==> src/rtl/led_pkg.sv <==
// Register map offsets and CTRL bit positions shared by the LED PWM driver.
package led_pkg;

  localparam int unsigned REG_CTRL  = 0;
  localparam int unsigned REG_PRESC = 1;
  localparam int unsigned REG_FADE  = 2;
  localparam int unsigned REG_DUTY0 = 3;

  localparam int unsigned CTRL_EN  = 0;
  localparam int unsigned CTRL_INV = 1;

endpackage

==> src/rtl/led_pwm_chan.sv <==
// One PWM channel: boundary-loaded duty shadow and registered compare output.
// LED_PWM_FADE_EN makes the shadow ramp toward the duty by at most the fade step.
module led_pwm_chan #(
  parameter int unsigned PWM_W = 8
) (
  input  logic             clk,
  input  logic             rst,
  input  logic             boundary,
  input  logic [PWM_W-1:0] duty,
  input  logic [7:0]       fade_step,
  input  logic [PWM_W-1:0] n,
  input  logic             enable,
  input  logic             invert,
  output logic             led
);

  logic [PWM_W-1:0] shadow_q, shadow_d;
  logic             led_q, led_d;

`ifdef LED_PWM_FADE_EN
  logic [PWM_W-1:0] diff;
`else
  logic unused_fade;
  assign unused_fade = ^fade_step;
`endif

  always_comb begin
    shadow_d = shadow_q;
`ifdef LED_PWM_FADE_EN
    diff = (duty >= shadow_q) ? (duty - shadow_q) : (shadow_q - duty);
`endif
    if (boundary) begin
`ifdef LED_PWM_FADE_EN
      // Step is strictly smaller than the distance here, so truncation is safe.
      if (fade_step == 8'd0 || fade_step >= 8'(diff)) begin
        shadow_d = duty;
      end else if (duty > shadow_q) begin
        shadow_d = shadow_q + fade_step[PWM_W-1:0];
      end else begin
        shadow_d = shadow_q - fade_step[PWM_W-1:0];
      end
`else
      shadow_d = duty;
`endif
    end
    led_d = (enable && (n < shadow_q)) ^ invert;
  end

  always_ff @(posedge clk) begin
    if (rst) begin
      shadow_q <= '0;
      led_q    <= 1'b0;
    end else begin
      shadow_q <= shadow_d;
      led_q    <= led_d;
    end
  end

  assign led = led_q;

endmodule

==> src/rtl/led_pwm.sv <==
// Multi-channel PWM LED driver: register file, prescaler, period counter, bus.
// Optional fading of duty changes is enabled with LED_PWM_FADE_EN.
module led_pwm
  import led_pkg::*;
#(
  parameter int unsigned CHANNELS = 3,
  parameter int unsigned PWM_W    = 8,
  parameter int unsigned PRESC_W  = 8,
  parameter int unsigned ADDR_W   = 4
) (
  input  logic                clk,
  input  logic                rst,
  input  logic                rd_en,
  input  logic [ADDR_W-1:0]   addr,
  output logic [7:0]          rd_data,
  output logic                rd_valid,
  input  logic                wr_en,
  input  logic [7:0]          wr_data,
  output logic [CHANNELS-1:0] led
);

  logic [1:0]         ctrl_q, ctrl_d;
  logic [PRESC_W-1:0] presc_q, presc_d;
  logic [PRESC_W-1:0] pcnt_q, pcnt_d;
  logic [PWM_W-1:0]   n_q, n_d;
  logic [PWM_W-1:0]   duty_q [CHANNELS];
  logic [PWM_W-1:0]   duty_d [CHANNELS];
  logic [7:0]         rd_data_q, rd_data_d;
  logic               rd_valid_q;
  logic [7:0]         rdata;
  logic [7:0]         fade_step;
  logic               tick, boundary;

`ifdef LED_PWM_FADE_EN
  logic [7:0] fade_q, fade_d;
  assign fade_step = fade_q;
`else
  assign fade_step = 8'd0;
`endif

  // Read mux sees pre-write values, so a same-cycle read returns the old value.
  always_comb begin
    rdata = 8'd0;
    if (addr == ADDR_W'(REG_CTRL)) begin
      rdata = {6'd0, ctrl_q};
    end else if (addr == ADDR_W'(REG_PRESC)) begin
      rdata = 8'(presc_q);
    end else if (addr == ADDR_W'(REG_FADE)) begin
`ifdef LED_PWM_FADE_EN
      rdata = fade_q;
`endif
    end else begin
      for (int unsigned i = 0; i < CHANNELS; i++) begin
        if (addr == ADDR_W'(REG_DUTY0 + i)) rdata = 8'(duty_q[i]);
      end
    end
  end

  always_comb begin
    ctrl_d  = ctrl_q;
    presc_d = presc_q;
    duty_d  = duty_q;
`ifdef LED_PWM_FADE_EN
    fade_d  = fade_q;
`endif
    if (wr_en) begin
      if (addr == ADDR_W'(REG_CTRL)) ctrl_d = wr_data[1:0];
      if (addr == ADDR_W'(REG_PRESC)) presc_d = wr_data[PRESC_W-1:0];
`ifdef LED_PWM_FADE_EN
      if (addr == ADDR_W'(REG_FADE)) fade_d = wr_data;
`endif
      for (int unsigned i = 0; i < CHANNELS; i++) begin
        if (addr == ADDR_W'(REG_DUTY0 + i)) duty_d[i] = wr_data[PWM_W-1:0];
      end
    end
    rd_data_d = rd_en ? rdata : rd_data_q;
  end

  // Lowering PRESC below pcnt lets pcnt run on and wrap by overflow.
  always_comb begin
    tick     = (pcnt_q == presc_q);
    pcnt_d   = tick ? '0 : pcnt_q + 1'b1;
    n_d      = tick ? n_q + 1'b1 : n_q;
    boundary = tick && (n_q == '1);
  end

  always_ff @(posedge clk) begin
    if (rst) begin
      ctrl_q     <= '0;
      presc_q    <= '0;
      pcnt_q     <= '0;
      n_q        <= '0;
      duty_q     <= '{default: '0};
      rd_data_q  <= '0;
      rd_valid_q <= 1'b0;
`ifdef LED_PWM_FADE_EN
      fade_q     <= '0;
`endif
    end else begin
      ctrl_q     <= ctrl_d;
      presc_q    <= presc_d;
      pcnt_q     <= pcnt_d;
      n_q        <= n_d;
      duty_q     <= duty_d;
      rd_data_q  <= rd_data_d;
      rd_valid_q <= rd_en;
`ifdef LED_PWM_FADE_EN
      fade_q     <= fade_d;
`endif
    end
  end

  assign rd_data  = rd_data_q;
  assign rd_valid = rd_valid_q;

  for (genvar g = 0; g < CHANNELS; g++) begin : g_chan
    led_pwm_chan #(
      .PWM_W(PWM_W)
    ) u_chan (
      .clk      (clk),
      .rst      (rst),
      .boundary (boundary),
      .duty     (duty_q[g]),
      .fade_step(fade_step),
      .n        (n_q),
      .enable   (ctrl_q[CTRL_EN]),
      .invert   (ctrl_q[CTRL_INV]),
      .led      (led[g])
    );
  end

endmodule

==> config.mk <==
export PLATFORM = ihp-sg13g2
export DESIGN_NAME = led_pwm
export DESIGN_NICKNAME = d
export VERILOG_FILES = /design/src/rtl/led_pkg.sv /design/src/rtl/led_pwm_chan.sv /design/src/rtl/led_pwm.sv
export SDC_FILE = /design/constraint.sdc
export NUM_CORES = 1
export LEC_CHECK = 0
export BUFFER_PORTS_ARGS = -buffer_cell sg13g2_buf_2
export CORE_ASPECT_RATIO = 2
export CORE_MARGIN = 20
export CORE_UTILIZATION = 50
export CTS_CLUSTER_DIAMETER = 80
export DETAILED_ROUTE_END_ITERATION = 12
export PLACE_DENSITY_LB_ADDON = 0.2
export SYNTH_ARGS = -nofsm -noshare
export SYNTH_HDL_FRONTEND = slang
export SYNTH_SLANG_ARGS = --single-unit
==> constraint.sdc <==
create_clock -name clk -period 1.78 [get_ports clk]
set_input_delay 0.267 -clock clk [delete_from_list [all_inputs] [get_ports clk]]
set_output_delay 0.267 -clock clk [all_outputs]
set_load 0.05 [all_outputs]
[Word-level counts from Yosys, hierarchy flattened]
Index checks and enable logic that the tools add are counted.
Word-level totals
  register bits: 86
  input port bits: 16
Cells by class
  add/sub/neg operators: 2
  $lt $le $gt $ge: 3
  eq/ne operators: 7
  mux-type cells: 6
  bitwise gates (word level): 3
  reductions and logical operators: 11
Operator list (number)
  8-bit 2-to-1 mux: 6
  8-bit < comparator: 3
  8-bit by 1-bit adder with 8-bit output (second input constant): 2
  2-bit AND reduction: 5
  4-bit by 2-bit == test with 1-bit output (second input constant): 2
  4-bit by 3-bit == test with 1-bit output (second input constant): 2
  8-bit == test: 1
  8-bit == test (second input constant): 1
  4-bit by 1-bit == test with 1-bit output (second input constant): 1
  1-bit logical AND: 4
  4-bit logical NOT: 1
  1-bit XOR: 3
  2-bit OR reduction: 1

[Depth between registers and ports, before layout]
Gate-level depths: netlist (run 1).
  depth after elaboration: 7
  mapped depth: 9

[Modules after synthesis]
Synthesis (run 1) repeated with hierarchy kept, for this count alone.
Unflattened totals
  cell total of the unflattened synthesis: 491
  area, all modules: 8353.5 um^2
By module, submodules not included
  led_pwm: times used 1, cells an instance 305, area each 5577.5 um^2, seq. area each 2890.3 um^2
  led_pwm_chan: times used 3, cells an instance 62, area each 925.3 um^2, seq. area each 440.9 um^2

[Worst setup path after synthesis (run 1)]
No wires, ideal clock.
  kind: register to register
  start point: register pcnt_q[0]
  end point: register g_chan[2].u_chan.shadow_q[4]
  library setup time: 0.128 ns
  arrival: 1.211 ns
  required time: 1.652 ns
  setup slack: 0.441 ns
  cell stages (with the launch flop): 9
  path buffers: 2
  period minus slack after synthesis: 1.339 ns
  cells stage by stage: dfrbpq_1 xor2_1 nor4_2 nand2_1 buf_4 nor4_2 buf_8 nand2_2 a21oi_2
Between the ends
  word-level cells in the longest chain between the ends: 2
Ends and longest elaborated chain
  start: declaration: line led_pwm.sv:24  | logic [PRESC_W-1:0] pcnt_q, pcnt_d;
  start signal: assignment: line led_pwm.sv:102  | pcnt_q <= pcnt_d;
  8-bit == test: line led_pwm.sv:81  | tick = (pcnt_q == presc_q);
  1-bit logical AND: line led_pwm.sv:84  | boundary = tick && (n_q == '1);
  end signal: assignment: line led_pwm_chan.sv:54  | shadow_q <= shadow_d;
  end: declaration: line led_pwm_chan.sv:17  | logic [PWM_W-1:0] shadow_q, shadow_d;
No other way between the ends.
A chain may end at the register's enable or synchronous reset.

[Worst setup path in the final report (run 1)]
  start point: register pcnt_q[0]
  end point: register g_chan[2].u_chan.shadow_q[2]
The elaborated chain is that of the path after synthesis.

==> flow_summary_export.csv, run 1 <==
group,metric,value,unit
power,leakagePower,432.3,nW
clock_network,cts_resized,0,
floorplanning,rows,47,
routing,wire_per_inst,24.24,um
grt,grt_pass1_wl,24880,um
floorplanning,tapCellCount,0,
cells_and_area,nNetsFinal,669,
clock_network,h-tree-depth,4,
grt,grt_start_max_net_pins,17,
clock_network,clock_tree.buffer_depth,2,
yosys,ys.flop_type,"dfrbpq_1",
setup_path,critPathMaxFanout,6,
routing,vias,3891,
floorplanning,start_util,51.97,%
cells_and_area,diodes,0,
clock_network,postCtsSetupBuffers,0,
sta,min_period,1.579,ns
routing,first_iter_violations,264,
power,power_density,485.2,nW/um2
sta,final_max_slew_viol_count,0,
routing,ant_nets,0,
sta,setup_violations,0,
cells_and_area,layout_common_cells,"86 x dfrbpq_1, 86 x tiehi, 79 x nand2_1",
floorplanning,fp.coreArea,16200,um2
yosys,synthCells,520,
grt,grt_use_total,7.733,%
run,maxCapViolations,0,
clock_network,cts_inserted_buffers,17,
setup_path,start_kind,"register",
yosys,synth_seq_cells,86,
routing,first_pass_iters,5,
sta,period_share,88.69,%
yosys,synth-seq-area-share,50.04,%
sta,clock.fmax,0.6335,GHz
power,ir_drop,0.005439,V
routing,via_per_inst,5.887,
sta,drv_fanout,1,
grt,antenna_found_initial,0,
setup_path,r2r_cells,7,
yosys,ys_warn_count,1,
yosys,syn_avg_cell_area,16.19,um2
placement,post_dp_cell_area,9203,um2
cells_and_area,drive_gt1_share,14.22,%
sta,tightest_slew,0.3927,ns
outcome,status,"finished with violations",
yosys,synth_cell_types,35,
clock_network,clk_latency,0.30,ns
yosys,netlist_area,8421,um2
setup_path,required,1.95,ns
cells_and_area,stdcell_count,661,
floorplanning,fp.dieH,223.5,um
clock_network,cts_sinks,86,
min_path,hold_depth,3,
sta,rsz0062_at_grt,"no",
min_path,worstHoldPathType,"in -> reg",
placement,hpwlAfterDp,12980,um
clock_network,cts_tree,"done",
routing,drcViolationCount,0,
placement,place.gp.congestion,0.4835,
grt,overflow,0,
clock_network,clk_pin_slew,0.03,ns
floorplanning,fp.dieW,131.8,um
sta,hold_viol_final,0,
placement,place_inst,634,
setup_path,end_kind,"register",
routing,wirelength,16030,um
setup_path,crit_type,"reg -> reg",
sta,finalClockSkew,0.004397,ns
setup_path,worst-endpoint-arrival,1.75,ns
sta,slew_headroom,84.34,%
clock_network,cts_root_buf,"buf_8",
placement,portBuffers,27,
grt,first_global_vias,3661,
floorplanning,io_pins,28,
setup_path,reg2reg_setup_slack,0.20,ns
clock_network,cts_hold_buffers,0,
sta,tns,0,ns
cells_and_area,finalInstanceArea,10010,um2
cells_and_area,syn_to_final_growth,18.83,%
outcome,violations,"fanout limit",
floorplanning,dieArea,29450,um2
[area by class of cell]
| cell class | instances | area [um2] |
|---|---|---|
| clock inverters | 10 | 54.43 |
| multi-input cells | 377 | 3690 |
| fillers | 874 | 6196 |
| inverters | 16 | 88.91 |
| flip-flops and latches | 86 | 4213 |
| tie cells | 86 | 624.2 |
| clock buffers | 17 | 749.3 |
| repair buffers | 69 | 586.1 |
[synthesized netlist by cell type, types with 2 or more instances]
cell type   n  area share, %
a22oi_1    20            2.6
mux2_1      3           0.65
a221oi_1    3           0.52
nand4_1     6           0.78
o21ai_1    31            3.3
nor4_2      3           0.78
a21o_1      5           0.75
xor2_1     12            2.1
dfrbpq_1   86             50
buf_1      31            2.7
buf_8       5            1.4
a21oi_1    51            5.5
xnor2_1    11            1.9
nor3_1     13            1.4
inv_1      15           0.97
nor2b_1    16            1.7
nand2_2    21            2.7
nand3_1     7           0.75
nor2_1     33            2.8
and3_1      2           0.30
nand2_1    79            6.8
buf_2       2           0.22
nand2b_1   34            3.7
a21oi_2    20            3.4
[power by group]
part | internal [W] | switching [W]
Sequential | 0.00265 | 0.0000197
Clock | 0.00136 | 0.000612
Combinational | 0.0000684 | 0.000139
[through the flow]
step	util [%]	hold slack, ns	power (W)	worst slack (ns)
6_report	61.76	0.1703	0.004855	0.2013
4_1_cts	61.76	0.1584	0.004885	0.1728
3_5_place_dp	56.80	0.2887	0.002901	0.1890
2_1_floorplan	-	0.2728	0.002872	0.4407
5_1_grt	61.76	0.1496	0.004985	0.07162
3_3_place_gp	56.80	0.2847	0.002897	0.2657
[worst max-delay path: stages (launching register included)]
cell and delay (ns):
dfrbpq_1 0.22, xor2_1 0.12, nor4_2 0.20, nand2_1 0.19
nor4_2 0.36, buf_2 0.20, nand2_1 0.06, a21oi_1 0.08
[logic make-up (layout without fill, tap and decap cells)]
group,Yosys count,after routing,synth area share [%]
compound gates,130,130,16.13
xor+xnor,23,23,3.965
buf+inv,56,112,6.055
flops,86,86,50.04
mux,4,4,1.099
other cells,1,86,0.08620
simple gates,220,220,22.63
[metal layers]
layer	part of all wire (%)	wire (um)	GRT usage (%)	vias up
Metal2	58	9228	23.42	1693
Metal1	-	-	-	2007
Metal3	33	5212	8.908	189
Metal4	9.9	1583	0.4543	2
Metal5	0	0	0	-
[flip-flops by register name (all words and copies together), names as in the netlist]
name,cells
n_q,8
rd_valid,1
pcnt_q,8
rd_data,8
duty_q,24
g_chan.u_chan.shadow_q,24
presc_q,8
g_chan.u_chan.led,3
ctrl_q,2
[path summary, 6_finish.rpt]
check | from | end
worst max-delay path | pcnt_q[0] | g_chan[2].u_chan.shadow_q[2]
worst min-delay path | wr_data[7] | duty_q[7]
worst max register to register | pcnt_q[0] | g_chan[2].u_chan.shadow_q[2]
worst min register to register | g_chan[0].u_chan.shadow_q[6] | g_chan[0].u_chan.shadow_q[6]
(Power assumes the default switching activity.)
==> inputs of run 2 (changes only) <==
--- a/config.mk
+++ b/config.mk
@@ -14,4 +14,5 @@
 export PLACE_DENSITY_LB_ADDON = 0.2
 export SYNTH_ARGS = -nofsm -noshare
 export SYNTH_HDL_FRONTEND = slang
+export SYNTH_HIERARCHICAL = 1
 export SYNTH_SLANG_ARGS = --single-unit
==> run 2 against run 1 <==
Compared with the run above: the run still ends with fanout limit unresolved; fmax up 2.8%; total power up 0.39%; via count down 1.6%; die area down 0.67%; largest cell class unchanged; largest power group unchanged.
==> flow_summary_export.csv, run 2 <==
group,metric,value,unit
outcome,status,"finished with violations",
outcome,violations,"fanout limit",
cells_and_area,drive_gt1_share,8.669,%
yosys,syn_avg_cell_area,17.03,um2
placement,post_dp_cell_area,9312,um2
routing,first_iter_violations,266,
clock_network,postCtsSetupBuffers,0,
clock_network,cts_root_buf,"buf_8",
cells_and_area,diodes,0,
clock_network,cts_hold_buffers,0,
power,power_density,481.8,nW/um2
yosys,netlist_area,8346,um2
sta,slew_headroom,89.05,%
placement,place.gp.congestion,0.5016,
setup_path,cp_slowest_stage_delay,0.25,ns
setup_path,start_kind,"register",
grt,grt_use_total,7.871,%
clock_network,cts_resized,0,
run,maxCapViolations,0,
placement,hpwlAfterDp,12890,um
power,ir_drop,0.005952,V
min_path,worstHoldPathType,"in -> reg",
setup_path,crit_chain,"xnor2_1, nand4_1, nor3_2, and3_1, buf_8, buf_2, nand2b_1, a21oi_1",
sta,tns,0,ns
sta,drv_fanout,1,
sta,rsz0062_at_grt,"no",
grt,use_metal4,0.8854,%
sta,hold_viol_final,0,
sta,tightest_slew,0.2746,ns
floorplanning,dieArea,29250,um2
floorplanning,start_util,51.78,%
routing,first_pass_iters,5,
clock_network,cts_inserted_buffers,17,
routing,via_per_inst,5.929,
floorplanning,tapCellCount,0,
floorplanning,io_pins,28,
setup_path,critPathMaxFanout,8,
grt,grt_pass1_wl,24650,um
cells_and_area,syn_to_final_growth,21.20,%
cells_and_area,post-route-util,62.76,%
placement,place_inst,619,
setup_path,worstReg2RegStart,"pcnt_q[5]",
yosys,synthCells,490,
setup_path,crit_path_start,"pcnt_q[5]",
routing,wire_per_inst,24.64,um
clock_network,clk_pin_slew,0.03,ns
setup_path,path_delay_family,"simple AND/OR/NAND/NOR gates",
routing,wirelength,15920,um
clock_network,clock_tree.buffer_depth,2,
setup_path,crit_buf_inv,2,
routing,vias,3830,
grt,antenna_found_initial,0,
min_path,worstHoldStart,"rd_en",
placement,portBuffers,27,
cells_and_area,num-fill-cells,823,
sta,finalClockSkew,0.01072,ns
sta,setup_violations,0,
cells_and_area,reg_top3,"duty_q x24, g_chan.u_chan/shadow_q x24",
grt,grt_start_max_net_pins,17,
grt,busiest_layer,"Metal2",
setup_path,crit_type,"reg -> reg",
clock_network,clk_latency,0.30,ns
floorplanning,fp.dieW,131.4,um
sta,setup_ws,0.2449,ns
grt,use_metal3,8.506,%
clock_network,cts_sinks,86,
setup_path,end_kind,"register",
sta,period_share,86.24,%
setup_path,worst-endpoint-arrival,1.71,ns
clock_network,cts_tree,"done",
yosys,ys_warn_count,6,
grt,overflow,0,
grt,metal2_usage,24.56,%
floorplanning,fp.dieH,222.7,um
placement,place_ws,0.2495,ns
floorplanning,fp.coreArea,16120,um2
power,leakagePower,428.0,nW
routing,drcViolationCount,0,
cells_and_area,nNetsFinal,654,
sta,final_max_slew_viol_count,0,
routing,ant_nets,0,
setup_path,required,1.95,ns
floorplanning,rows,47,
clock_network,h-tree-depth,4,
cells_and_area,finalInstanceArea,10120,um2
setup_path,cp_slowest_cell,"nand4_1",
grt,first_global_vias,3550,
cells_and_area,stdcell_count,646,
cells_and_area,layout_common_cells,"86 x dfrbpq_1, 86 x tiehi, 46 x buf_1",
sta,min_period,1.535,ns
sta,clock.fmax,0.6514,GHz
run 2: final cells by class:
type	instances	area [um2]	area share (%)
clock inverters	10	54.43	0.5381
repair buffers	77	658.6	6.511
multi-input cells	360	3761	37.18
tie cells	86	624.2	6.170
inverters	10	54.43	0.5381
clock buffers	17	749.3	7.408
flip-flops and latches	86	4213	41.65
run 2: report_power, final:
part,internal [W],switching [W]
logic,0.0000696,0.000147
registers,0.00266,0.0000233
clock network,0.00136,0.000613
run 2: metrics by stage:
stage          power [W]  hold WS (ns)
2_1_floorplan   0.002850        0.2776
3_3_place_gp    0.002915        0.2944
3_5_place_dp    0.002918        0.2969
4_1_cts         0.004908        0.1076
5_1_grt         0.005009        0.1022
6_report        0.004874        0.1378
run 2: final timing paths:
check / endpoint / slack (ns) / cells after the start
hold / removal: rd_data[3] / 0.14 / 2
hold reg to reg: g_chan[0].u_chan/shadow_q[0] / 0.30 / 2
setup / recovery: g_chan[1].u_chan/shadow_q[6] / 0.24 / 8
setup reg to reg: g_chan[1].u_chan/shadow_q[6] / 0.24 / 8
run 2: layer usage:
metal	vias up	wire (um)	part of all wire, %
Metal5	-	21	0.13
Metal2	1660	9397	59
Metal1	1974	-	-
Metal4	3	1521	9.6
Metal3	193	4978	31
run 2: worst register-to-register path: cells and delay by family (launching register included):
| kind | cells | stage delay [ns] |
|---|---|---|
| AO/OA/AOI/OAI | 1 | 0.07 |
| XOR/XNOR | 1 | 0.13 |
| buffers and inverters | 2 | 0.24 |
| flip-flops | 1 | 0.23 |
| AND/OR/NAND/NOR | 4 | 0.74 |
==> inputs of run 3 (changes only) <==
--- a/config.mk
+++ b/config.mk
@@ -11,6 +11,7 @@
 export CORE_UTILIZATION = 50
 export CTS_CLUSTER_DIAMETER = 80
 export DETAILED_ROUTE_END_ITERATION = 12
+export GPL_TIMING_DRIVEN = 0
 export PLACE_DENSITY_LB_ADDON = 0.2
 export SYNTH_ARGS = -nofsm -noshare
 export SYNTH_HDL_FRONTEND = slang
==> run 3 against run 2 <==
Compared with the run above: the run still ends with fanout limit unresolved; sequential power is essentially flat; fmax shrank 8.5%; non-clock buffer count is 15 higher; via count grew 3.6%; largest power group unchanged; critical path type unchanged; hold slack worse by 0.030 ns; sequential cell count is the same; clock-buffer cell count unchanged.
==> flow_summary_export.csv, run 3 (synthesis gave the netlist of run 2 again) <==
group,metric,value,unit
routing,wire_per_inst,26.16,um
floorplanning,fp.coreArea,16120,um2
cells_and_area,post-route-util,63.99,%
routing,wirelength,17300,um
sta,period_share,94.28,%
power,power_density,475.8,nW/um2
sta,clock.fmax,0.5959,GHz
placement,place_ws,-0.3929,ns
power,ir_drop,0.005494,V
routing,via_per_inst,6.005,
grt,grt_start_max_net_pins,17,
sta,hold-worst-slack,0.1082,ns
floorplanning,fp.dieH,222.7,um
cells_and_area,nNetsFinal,669,
clock_network,cts_root_buf,"buf_8",
setup_path,required,1.94,ns
floorplanning,start_util,51.78,%
clock_network,cts_sinks,86,
clock_network,clk_pin_slew,0.03,ns
floorplanning,dieArea,29250,um2
cells_and_area,reg_top3,"duty_q x24, g_chan.u_chan/shadow_q x24",
sta,rsz0062_at_grt,"no",
power,finalPower,0.004907,W
setup_path,end_kind,"register",
setup_path,crit_type,"reg -> reg",
floorplanning,fp.dieW,131.4,um
clock_network,cts_inserted_buffers,17,
sta,drv_fanout,1,
cells_and_area,finalInstanceArea,10310,um2
grt,overflow,0,
placement,post_dp_cell_area,9400,um2
cells_and_area,syn_to_final_growth,23.56,%
clock_network,h-tree-depth,4,
routing,vias,3969,
sta,finalClockSkew,0.005200,ns
floorplanning,tapCellCount,0,
routing,ant_nets,0,
setup_path,worst-endpoint-arrival,1.84,ns
routing,dr_wl_metal3,5490,um
sta,setup_ws,0.1018,ns
cells_and_area,diodes,0,
power,leakagePower,410.7,nW
min_path,worstHoldPathType,"in -> reg",
sta,slew_headroom,91.16,%
clock_network,clk_latency,0.30,ns
routing,drcViolationCount,0,
outcome,status,"finished with violations",
run,maxCapViolations,0,
sta,min_period,1.678,ns
grt,antenna_found_initial,0,
routing,first_pass_iters,4,
cells_and_area,layout_common_cells,"86 x tiehi, 77 x dfrbpq_1, 45 x a21oi_1, 45 x nand2_1, 42 x nand2b_1",
floorplanning,rows,47,
cells_and_area,drive_gt1_share,13.01,%
cells_and_area,layout_commonest_cell,"tiehi",
placement,place.gp.congestion,0.4900,
sta,tightest_slew,0.2216,ns
clock_network,cts_tree,"done",
outcome,violations,"fanout limit",
clock_network,clock_tree.buffer_depth,2,
sta,hold_viol_final,0,
setup_path,critPathMaxFanout,8,
grt,grt_pass1_wl,26320,um
routing,wl_metal4,1419,um
placement,hpwlAfterDp,13860,um
placement,portBuffers,25,
sta,setup_violations,0,
grt,grt_use_total,8.459,%
routing,first_iter_violations,276,
routing,wl_metal2,10390,um
floorplanning,io_pins,28,
setup_path,start_kind,"register",
grt,first_global_vias,3688,
sta,final_max_slew_viol_count,0,
## run 3: cell count changes in the layout (fill, tap and decap cells not counted), sizes merged
cell	before	now
buf	94	109
## run 3: through the flow
step	std cells	setup TNS, ns
after global routing	661	0
after CTS	656	0
after floorplan	572	0
after detailed placement	629	-4.121
final	661	0
after global placement	597	0
## run 3: final timing paths
| check | start | endpoint | slack [ns] | cells after the start |
|---|---|---|---|---|
| min reg2reg | g_chan[1].u_chan/shadow_q[0] | g_chan[1].u_chan/shadow_q[0] | 0.31 | 2 |
| min | rst | g_chan[1].u_chan/shadow_q[5] | 0.11 | 2 |
| max reg2reg | n_q[1] | g_chan[1].u_chan/shadow_q[6] | 0.10 | 11 |
| max | n_q[1] | g_chan[1].u_chan/shadow_q[6] | 0.10 | 11 |
## run 3: power breakdown
part / internal, W / switching [W]
Combinational: 0.0000870 / 0.000158
Sequential: 0.00266 / 0.0000269
Clock: 0.00136 / 0.000612
## run 3: area by class of cell
cell class / instances / area, um2
fillers: 855 / 5804
flip-flops and latches: 86 / 4229
multi-input cells: 360 / 3761
clock buffers: 17 / 749.3
tie cells: 86 / 624.2
repair buffers: 62 / 549.8
plain buffers: 30 / 290.3
clock inverters: 10 / 54.43
inverters: 10 / 54.43
## run 3: per-layer routing
metal / part of all wire [%] / track usage [%]
Metal3: 32 / 9.070
Metal4: 8.2 / 0.5739
Metal5: 0 / 0
Metal2: 60 / 26.87
## run 3: critical path, stage by stage (launching register included)
cell      delay (ns)
dfrbpq_1        0.22
buf_2           0.15
and4_1          0.20
nand3_1         0.11
nor3_2          0.10
and3_2          0.19
buf_4           0.12
buf_4           0.11
buf_2           0.10
buf_8           0.08
nand2_1         0.06
a21oi_1         0.09
## run 3: timing repair
item | in CTS | in global routing
resized for setup | 19 | 8
pin swaps | 1 | 2
hold buffers | 0 | 0
setup endpoints to repair | 23 | 19
setup buffers | 1 | 5
endpoints found under the hold margin | 0 | 0
